--- src/rtl/ps2_line_buffer.sv ---
// Line-editing buffer fed by the PS/2 keyboard decoder; streams the committed line plus 0x0D on Enter.
// Optional echo port set enabled by defining PS2_LINE_BUFFER_ECHO_EN.
module ps2_line_buffer #(
   parameter int DEPTH = 32,
   parameter int AW    = 5
) (
   input  logic          clk,
   input  logic          reset_n,
   input  logic [7:0]    ascii_in,
   input  logic          ascii_valid_in,
   output logic [7:0]    out_data,
   output logic          out_valid,
   input  logic          out_ready,
   output logic [AW:0]   line_len,
   output logic          overflow,
   output logic          dropped
`ifdef PS2_LINE_BUFFER_ECHO_EN
   ,
   output logic [7:0]    echo_data,
   output logic          echo_valid
`endif
);

   // state | meaning
   // EDIT  | keyboard events edit the line buffer
   // DRAIN | committed line streaming out, keyboard events discarded
   typedef enum logic {EDIT, DRAIN} state_t;

   localparam logic [AW:0] FULL = (AW+1)'(DEPTH);

   state_t      state_q, state_d;
   logic [2:0]  sync_q;
   logic [AW:0] len_q, len_d;
   logic [AW:0] idx_q, idx_d;
   logic        out_valid_q, out_valid_d;
   logic        ovf_q, ovf_d;
   logic        dropped_q, dropped_d;
   logic        wr_en;
   logic [7:0]  wr_data;
   logic [7:0]  mem_q [DEPTH];
   logic        evt;
   logic [7:0]  key_ch;
   logic        is_print;
`ifdef PS2_LINE_BUFFER_ECHO_EN
   logic        echo_valid_q, echo_valid_d;
   logic [7:0]  echo_data_q, echo_data_d;
`endif

   // sync_q[1:0] is the synchronizer, sync_q[2] the edge-detect history
   assign evt      = sync_q[1] & ~sync_q[2];
   assign key_ch   = (ascii_in == 8'h09) ? 8'h20 : ascii_in;
   assign is_print = (key_ch >= 8'h20) && (key_ch <= 8'h7E);

   always_comb begin
      state_d     = state_q;
      len_d       = len_q;
      idx_d       = idx_q;
      out_valid_d = out_valid_q;
      ovf_d       = ovf_q;
      dropped_d   = 1'b0;
      wr_en       = 1'b0;
      wr_data     = 8'h00;
`ifdef PS2_LINE_BUFFER_ECHO_EN
      echo_valid_d = 1'b0;
      echo_data_d  = echo_data_q;
`endif
      case (state_q)
         EDIT: begin
            if (evt) begin
               if (is_print) begin
                  if (len_q < FULL) begin
                     wr_en   = 1'b1;
                     wr_data = key_ch;
                     len_d   = len_q + 1'b1;
`ifdef PS2_LINE_BUFFER_ECHO_EN
                     echo_valid_d = 1'b1;
                     echo_data_d  = key_ch;
`endif
                  end else begin
                     ovf_d = 1'b1;
                  end
               end else if (ascii_in == 8'h08) begin
                  if (len_q != '0) begin
                     len_d = len_q - 1'b1;
`ifdef PS2_LINE_BUFFER_ECHO_EN
                     echo_valid_d = 1'b1;
                     echo_data_d  = 8'h08;
`endif
                  end
               end else if (ascii_in == 8'h0D) begin
                  state_d     = DRAIN;
                  idx_d       = '0;
                  out_valid_d = 1'b1;
`ifdef PS2_LINE_BUFFER_ECHO_EN
                  echo_valid_d = 1'b1;
                  echo_data_d  = 8'h0D;
`endif
               end
            end
         end
         DRAIN: begin
            dropped_d = evt;
            if (out_valid_q && out_ready) begin
               if (idx_q == len_q) begin
                  state_d     = EDIT;
                  out_valid_d = 1'b0;
                  len_d       = '0;
                  ovf_d       = 1'b0;
                  idx_d       = '0;
               end else begin
                  idx_d = idx_q + 1'b1;
               end
            end
         end
         default: state_d = EDIT;
      endcase
   end

   always_ff @(posedge clk or negedge reset_n) begin
      if (!reset_n) begin
         state_q     <= EDIT;
         sync_q      <= '0;
         len_q       <= '0;
         idx_q       <= '0;
         out_valid_q <= 1'b0;
         ovf_q       <= 1'b0;
         dropped_q   <= 1'b0;
      end else begin
         state_q     <= state_d;
         sync_q      <= {sync_q[1:0], ascii_valid_in};
         len_q       <= len_d;
         idx_q       <= idx_d;
         out_valid_q <= out_valid_d;
         ovf_q       <= ovf_d;
         dropped_q   <= dropped_d;
      end
   end

   // Storage needs no reset: line_len gates every read.
   always_ff @(posedge clk) begin
      if (wr_en) mem_q[len_q[AW-1:0]] <= wr_data;
   end

`ifdef PS2_LINE_BUFFER_ECHO_EN
   always_ff @(posedge clk or negedge reset_n) begin
      if (!reset_n) begin
         echo_valid_q <= 1'b0;
         echo_data_q  <= 8'h00;
      end else begin
         echo_valid_q <= echo_valid_d;
         echo_data_q  <= echo_data_d;
      end
   end
   assign echo_valid = echo_valid_q;
   assign echo_data  = echo_data_q;
`endif

   assign out_data  = !out_valid_q ? 8'h00 :
                      (idx_q < len_q) ? mem_q[idx_q[AW-1:0]] : 8'h0D;
   assign out_valid = out_valid_q;
   assign line_len  = len_q;
   assign overflow  = ovf_q;
   assign dropped   = dropped_q;

endmodule
--- config.mk ---
export PLATFORM = asap7
export DESIGN_NAME = ps2_line_buffer
export DESIGN_NICKNAME = d
export VERILOG_FILES = /design/src/rtl/ps2_line_buffer.sv
export SDC_FILE = /design/constraint.sdc
export NUM_CORES = 1
export LEC_CHECK = 0
export BUFFER_PORTS_ARGS = -buffer_cell BUFx3_ASAP7_75t_R
export CAP_MARGIN = 15
export CORE_UTILIZATION = 45
export CORNER = TC
export DETAILED_ROUTE_END_ITERATION = 8
export SKIP_LAST_GASP = 1
export SYNTH_ARGS = -nofsm -noshare
export SYNTH_HDL_FRONTEND = slang
export SYNTH_SLANG_ARGS = --single-unit
--- constraint.sdc ---
# times in ps, capacitances in fF
create_clock -name clk -period 1430 [get_ports clk]
set_input_delay 286 -clock clk [delete_from_list [all_inputs] [get_ports clk]]
set_output_delay 286 -clock clk [all_outputs]
set_load 5 [all_outputs]
==> reports/results.ini, run 1 <==
[outcome]
status=complete, no violations

[floorplanning]
io_pins=29
dieArea_um2=483
die_w_um=22.0
fp.dieH_um=22.0
rows=73
initial_utilization_pct=45.7
core-area_um2=393

[pwr]
power_switching_uw=115
p_per_area_nw_per_um2=2440
seqPwrFrac_pct=48.7
combPwrFrac_pct=14.3
p_sw_share_pct=25.2
worst_ir_drop_vdd_uv=772
p_clk_share_pct=37.0
intPower_uw=341
p_total_uw=455
p_leak_nw=157

[placed_design]
numPortBuffers=27
hpwl_mm=2.42
place.gp.congestion=0.554
dp_worst_setup_slack_ps=694

[worst_hold_path]
hold_depth=1
worstHoldEndpoint=sync_q[1]
min_path_type=flip-flop to flip-flop
hp-start=sync_q[0]

[setup_path]
crit_arrival_ps=544
critPathSlowestCell=DFFASRHQNx1
worstPathMaxFanout=19
r2r_end=mem_q[6][6]
critPathBufInv=2
crit_type=flip-flop to primary output
end_kind=primary output
path_delay_family=buffers and inverters
cp_slowest_stage_delay_ps=124
reg2reg_depth=6
crit-reg2reg-launch=line_len[5]
r2r_slack_ps=981
path_common_cell=AND3x1
cp-start-kind=flip-flop
crit_required_ps=1144
cp_cell_sequence=INVx1 -> AOI22x1 -> OA211x2 -> AO221x1 -> AND3x1 -> AND3x1 -> BUFx3

[clocking]
cts_buffers=30
cts_buffer_depth=3
hold_buffers=0
post_cts_resized=0
postCtsSetupRepairBufs=0
cts_tree=done
root_buffer=BUFx4
htree_num_levels=1
worstSkewPairLatency_ps=104
clock_sinks=243
clk_pin_slew_ps=16

[synth]
synth_area_leader_cell=DFFHQNx1
yosysWarnings=1
synth_compound_area_share_pct=23.5
synth_area_um2=180
synth.distinct_cells=38
yosysSeqAreaShare_pct=40.4
async_flop_share_pct=7.82
syn-instance-count=1437
synth-simple-area-share_pct=26.2
syn_area_per_cell_um2=0.125
synth_area_leaders=DFFHQNx1 (36%), NAND2x1 (16%), OA21x2 (12%)
synth_flop_cell=DFFHQNx1
ys_ff_latch=243
synth_top_area_share_pct=36.4
synth_comb_area_leader=simple AND/OR/NAND/NOR gates
synth_xor_area_share_pct=0.893
synthAdderAreaFrac_pct=0.187

[sta]
final.setup.tns_ps=0
layout_min_cycle_time_ps=830
drv_slew=0
timing.fmax_mhz=1210
hold_viol=0
slew_headroom_pct=18.6
fin_crit_sh_pct=58.0
worst_slew_pin_slew_ps=260
worst_slack_ps=600
worst_hold_slack_ps=45.9
rsz0062_at_grt=no
setup_viol=0
finClkSkew_ps=8.00

[final_layout]
area_growth_pct=3.90
drive_above_1_share_pct=31.9
nNetsFinal=1411
final_util_pct=47.5
num_antenna_cells=0

[grt]
grt_util_m3_pct=18.4
grtUsagem2_pct=24.3
grt_pass1_wl_mm=5.84
grt-ovfl-total=0
grt_start_max_net_pins=123
grtUsagem4_pct=2.43
grt_usage_pct=9.54
grt_pass1_vias=10534
grt_busiest_layer=M2

[job]
max_cap_viol_count=0

[route]
dr.pass1.iters=4
route.detailed.drc=0
routedWlPerCell_um=2.49
vias=12175
viasPerCell=7.77
drt_iter0_markers=199
final_antenna_net_count=0
drt_wl_total_mm=3.91

==> power groups by stage <==
| stage | Combinational, mW | Clock (mW) | Sequential (mW) |
|---|---|---|---|
| after detailed placement | 0.0634 | 0 | 0.227 |
| after CTS | 0.0636 | 0.171 | 0.222 |
| final | 0.0649 | 0.169 | 0.222 |
| after floorplan | 0.0590 | 0 | 0.225 |
| after global placement | 0.0631 | 0 | 0.227 |
| after global routing | 0.0681 | 0.178 | 0.223 |
==> cell usage after synthesis (19+ instances only) <==
cell type and number:
OR3x1 74, INVx1 135, BUFx2 107, NOR2x1 32, DFFASRHQNx1 19, OA211x2 114
AO21x1 40, AND3x1 37, AND2x2 21, DFFHQNx1 224, OA21x2 205, NAND2x1 320
==> metrics by stage <==
step	instance area (um^2)	std cells
3_3_place_gp	178	1509
3_5_place_dp	178	1510
6_report	187	1567
2_1_floorplan	180	1455
4_1_cts	186	1565
5_1_grt	187	1567
==> worst register-to-register path, delay by kind of cell, from the launching register on <==
family	cells	stage delay (ps)
AND/OR/NAND/NOR	3	199
buffers and inverters	1	47
AO/OA/AOI/OAI	2	97
flip-flops	1	96
==> sequential cells by signal, indices dropped and copies added, names as in the netlist <==
| name | count |
|---|---|
| mem_q | 224 |
| sync_q | 3 |
| dropped | 1 |
| line_len | 6 |
| idx_q | 6 |
| overflow | 1 |
| state_q | 1 |
| out_valid | 1 |
==> worst max path at each step <==
stage | startpoint | cells past startpoint | endpoint
after global placement | ascii_in[5] | 12 | line_len[4]
after floorplan | ascii_in[5] | 13 | line_len[4]
after detailed placement | ascii_in[5] | 12 | line_len[4]
after CTS | idx_q[3] | 7 | out_data[4]
after global routing | idx_q[3] | 7 | out_data[4]
final | idx_q[3] | 7 | out_data[4]
==> cells in the final DEF (no fill, tap or decap), types with 7 or more instances in the layout <==
cell         instances
AND2x2              21
AND3x1              37
AND4x1               7
AO21x1              40
BUFx2               11
BUFx3               32
BUFx4f               9
BUFx8               28
DFFASRHQNx1         19
DFFHQNx1           224
INVx1              136
NAND2x1            320
NOR2x1              32
OA211x2            114
OA21x2             205
OAI21x1              8
OR3x1               74
OR4x1               11
OR5x1               15
TIEHIx1             19
XNOR2x2             10
==> cell families (layout without fill, tap and decap cells) <==
| group | Yosys count | count (layout) |
|---|---|---|
| adder cells (fa/ha/maj) | 2 | 2 |
| XOR/XNOR | 10 | 10 |
| flip-flops | 243 | 243 |
| other | 2 | 20 |
| AND/OR/NAND/NOR | 528 | 528 |
| AO/OA/AOI/OAI | 390 | 390 |
| buffers and inverters | 262 | 228 |
==> layout make-up <==
cell class / count / area, um^2
fillers: 2012 / 206
multi-input cells: 930 / 91.3
flip-flops and latches: 243 / 72.5
clock buffers: 53 / 7.46
inverters: 136 / 5.96
well taps: 146 / 4.26
repair buffers: 37 / 4.17
tie cells: 20 / 0.875
clock inverters: 2 / 0.146
==> layer usage <==
metal | up-vias | wire length, um
M6 | 0 | 0
M4 | 59 | 299
M1 | 4697 | -
M7 | - | 0
M5 | 2 | 66
M3 | 524 | 1810
M2 | 6893 | 1730
Power figures use the tool's default switching activity.
==> inputs of run 2 (changes only) <==
- ABC_AREA: default -> 1
- clock period: 1430 -> 830 ps (I/O delays scaled with it)
==> run 2 against run 1 <==
Against the previous run: global-route usage is 1.6 points higher; sequential share of layout area is 2.2 points lower; die area is 6.3% higher; count of clock-buffer cells in the layout stayed put; critical path depth is 4 higher; combinational power grew to 7.7 times the previous value; power grew to 3.1 times the previous value.
==> reports/results.ini, run 2 <==
[sta]
setup_viol=0  ; unchanged
fin_crit_sh_pct=88.1
rsz0062_at_grt=no
slew_headroom_pct=29.2  ; +11 points
layout_min_cycle_time_ps=731
worst_hold_slack_ps=47.0  ; +1.07 ps
final.setup.tns_ps=0  ; unchanged
worst_slack_ps=98.9  ; -502 ps
finClkSkew_ps=8.64  ; +0.644 ps
timing.fmax_mhz=1370
drv_slew=0  ; unchanged
hold_viol=0  ; unchanged
worst_slew_pin_slew_ps=227  ; -33.7 ps

[placed_design]
dp_worst_setup_slack_ps=214  ; -480 ps
numPortBuffers=27  ; unchanged
hpwl_mm=2.85  ; +18%
place.gp.congestion=0.572  ; +3.3%
numPlacedInstances=1577  ; +4.4%

[pwr]
p_per_area_nw_per_um2=7060  ; +190%
p_leak_nw=182  ; +16%
p_total_mw=1.40  ; +210%
worst_ir_drop_vdd_uv=1880  ; +140%

[outcome]
status=complete, no violations

[setup_path]
path_delay_family=buffers and inverters
startpoint=idx_q[1]
cp_cell_sequence=BUFx3 -> INVx2 -> AO21x1 -> AO21x1 -> OA21x2 -> AOI21x1 -> NOR2x1 -> OAI21x1 -> AOI21x1 -> AOI21x1 -> BUFx3
crit_type=flip-flop to primary output
critPathSlowestCell=DFFASRHQNx1
critPathBufInv=3  ; +1
crit_arrival_ps=565  ; +22 ps
crit_required_ps=664  ; -480 ps
reg2reg_depth=8  ; +2
crit-reg2reg-launch=line_len[1]
cp-start-kind=flip-flop
worstPathMaxFanout=50  ; +31
critPathCapture=out_data[3]
path_common_cell=AOI21x1
r2r_slack_ps=391  ; -590 ps
crit_cells=11  ; +4
cp_slowest_stage_delay_ps=111  ; -13 ps
r2r_end=mem_q[9][4]
end_kind=primary output

[final_layout]
final_cell_mix=AO21x1 (248), DFFHQNx1 (224), NOR2x1 (143)
drive_above_1_share_pct=26.1  ; -5.9 points
multiInputGateArea_um2=103  ; +12%
largest_reg_flops=224  ; unchanged
nNetsFinal=1471  ; +4.3%
final_cells=1632  ; +4.1%
num_antenna_cells=0  ; unchanged
fillers=2189  ; +8.8%
regArea_um2=72.5  ; unchanged
final_common_cell=AO21x1
area_growth_pct=2.88

[synth]
synth_area_leaders=DFFHQNx1 (34%), AO21x1 (11%), NAND2x2 (6.6%)
ys_ff_latch=243  ; unchanged
yosysSeqAreaShare_pct=37.7  ; -2.6 points
synth_flop_cell=DFFHQNx1
async_flop_share_pct=7.82  ; unchanged
yosysMostFrequentCell=AO21x1
syn-instance-count=1485  ; +3.3%
syn_area_per_cell_um2=0.129  ; +3.5%
synth_top_area_share_pct=34.0  ; -2.4 points
synth_area_um2=192  ; +6.9%
synth_area_leader_cell=DFFHQNx1
synth.distinct_cells=41  ; +7.9%
synth_common_cells=AO21x1 (248), DFFHQNx1 (224), NOR2x1 (143), OR3x1 (107), INVx1 (106)
yosysWarnings=1  ; unchanged

[floorplanning]
core-area_um2=423  ; +7.8%
fp.dieH_um=22.7  ; +3.1%
rows=76  ; +4.1%
die_w_um=22.7  ; +3.1%
dieArea_um2=514  ; +6.3%
io_pins=29  ; unchanged
initial_utilization_pct=45.4  ; -0.35 points

[clocking]
cts_buffer_depth=3  ; unchanged
clock_sinks=243  ; unchanged
cts_tree=done
hold_buffers=0  ; unchanged
worstSkewPairLatency_ps=107  ; +3 ps
cts_buffers=31  ; +3.3%
htree_num_levels=1  ; unchanged
root_buffer=BUFx4
clk_pin_slew_ps=16  ; about the same
postCtsSetupRepairBufs=0  ; unchanged
post_cts_resized=0  ; unchanged

[grt]
grt_start_max_net_pins=53  ; -57%
grt_pass1_wl_mm=7.06  ; +21%
grt-ovfl-total=0  ; unchanged
grt_usage_pct=11.1  ; +1.6 points
grt_pass1_vias=11967  ; +14%

[route]
dr.pass1.iters=4  ; unchanged
drt_iter0_markers=317  ; +59%
routedWlPerCell_um=2.91  ; +17%
viasPerCell=8.18  ; +5.2%
route.detailed.drc=0  ; unchanged
vias=13345  ; +9.6%
final_antenna_net_count=0  ; unchanged
drt_wl_total_mm=4.76  ; +22%

[worst_hold_path]
min_path_type=flip-flop to flip-flop

[job]
max_cap_viol_count=0  ; unchanged

-- run 2: changes by cell type after synthesis, sizes merged, moves of 36 or more --
| cell | before | now |
|---|---|---|
| OAI21 | 8 | 81 |
| NAND2 | 320 | 128 |
| OR3 | 75 | 125 |
| OA211 | 114 | 19 |
| NOR2 | 32 | 154 |
| AO21 | 40 | 304 |
| OA21 | 205 | 42 |
| AOI21 | 6 | 42 |
-- run 2: cell families (layout without fill, tap and decap cells) --
group / after synthesis / after routing / synth area share [%]
AND/OR/NAND/NOR: 455 / 455 / 24.1
XOR/XNOR: 11 / 11 / 0.918
AO/OA/AOI/OAI: 529 / 529 / 28.3
buffers and inverters: 243 / 220 / 8.77
flip-flops: 243 / 243 / 37.7
other: 2 / 20 / 0.0455
adder cells (fa/ha/maj): 2 / 2 / 0.175
-- run 2: how the worst min path moves through the flow --
stage / to / slack, ps / cells after the start / start
global placement: sync_q[1] / 47 / 1 / sync_q[0]
finish: sync_q[1] / 47 / 1 / sync_q[0]
floorplan: sync_q[1] / 47 / 1 / sync_q[0]
CTS: sync_q[1] / 47 / 1 / sync_q[0]
global route: sync_q[0] / 49 / 1 / ascii_valid_in
detailed placement: sync_q[1] / 47 / 1 / sync_q[0]
-- run 2: routing by layer --
metal  track usage [%]  vias up  routed length, um
M7                   0        -                  0
M6                   0        0                  0
M5                1.10        0                 61
M4                2.50       68                429
M3                23.4      712               2360
M2                26.8     7645               1900
M1                   -     4920                  -
-- run 2: through the flow --
step / util, % / cell area (um^2)
global placement: 44.9 / 190
finish: 46.7 / 198
global route: 46.7 / 198
detailed placement: 44.9 / 190
CTS: 46.7 / 198
floorplan: - / 193
-- run 2: cell type report --
class	count	share of cell area (%)
Tap cell	152	2.24
Inverter	117	2.74
Timing Repair Buffer	48	2.18
Multi-Input combinational cell	997	51.9
Clock inverter	2	0.0959
Sequential cell	243	36.7
Tie cell	20	0.443
Clock buffer	53	3.67
-- run 2: power breakdown --
part           total, mW  internal (mW)  switching (mW)
sequential         0.609          0.531          0.0781
clock              0.288          0.158           0.130
combinational      0.499          0.216           0.282
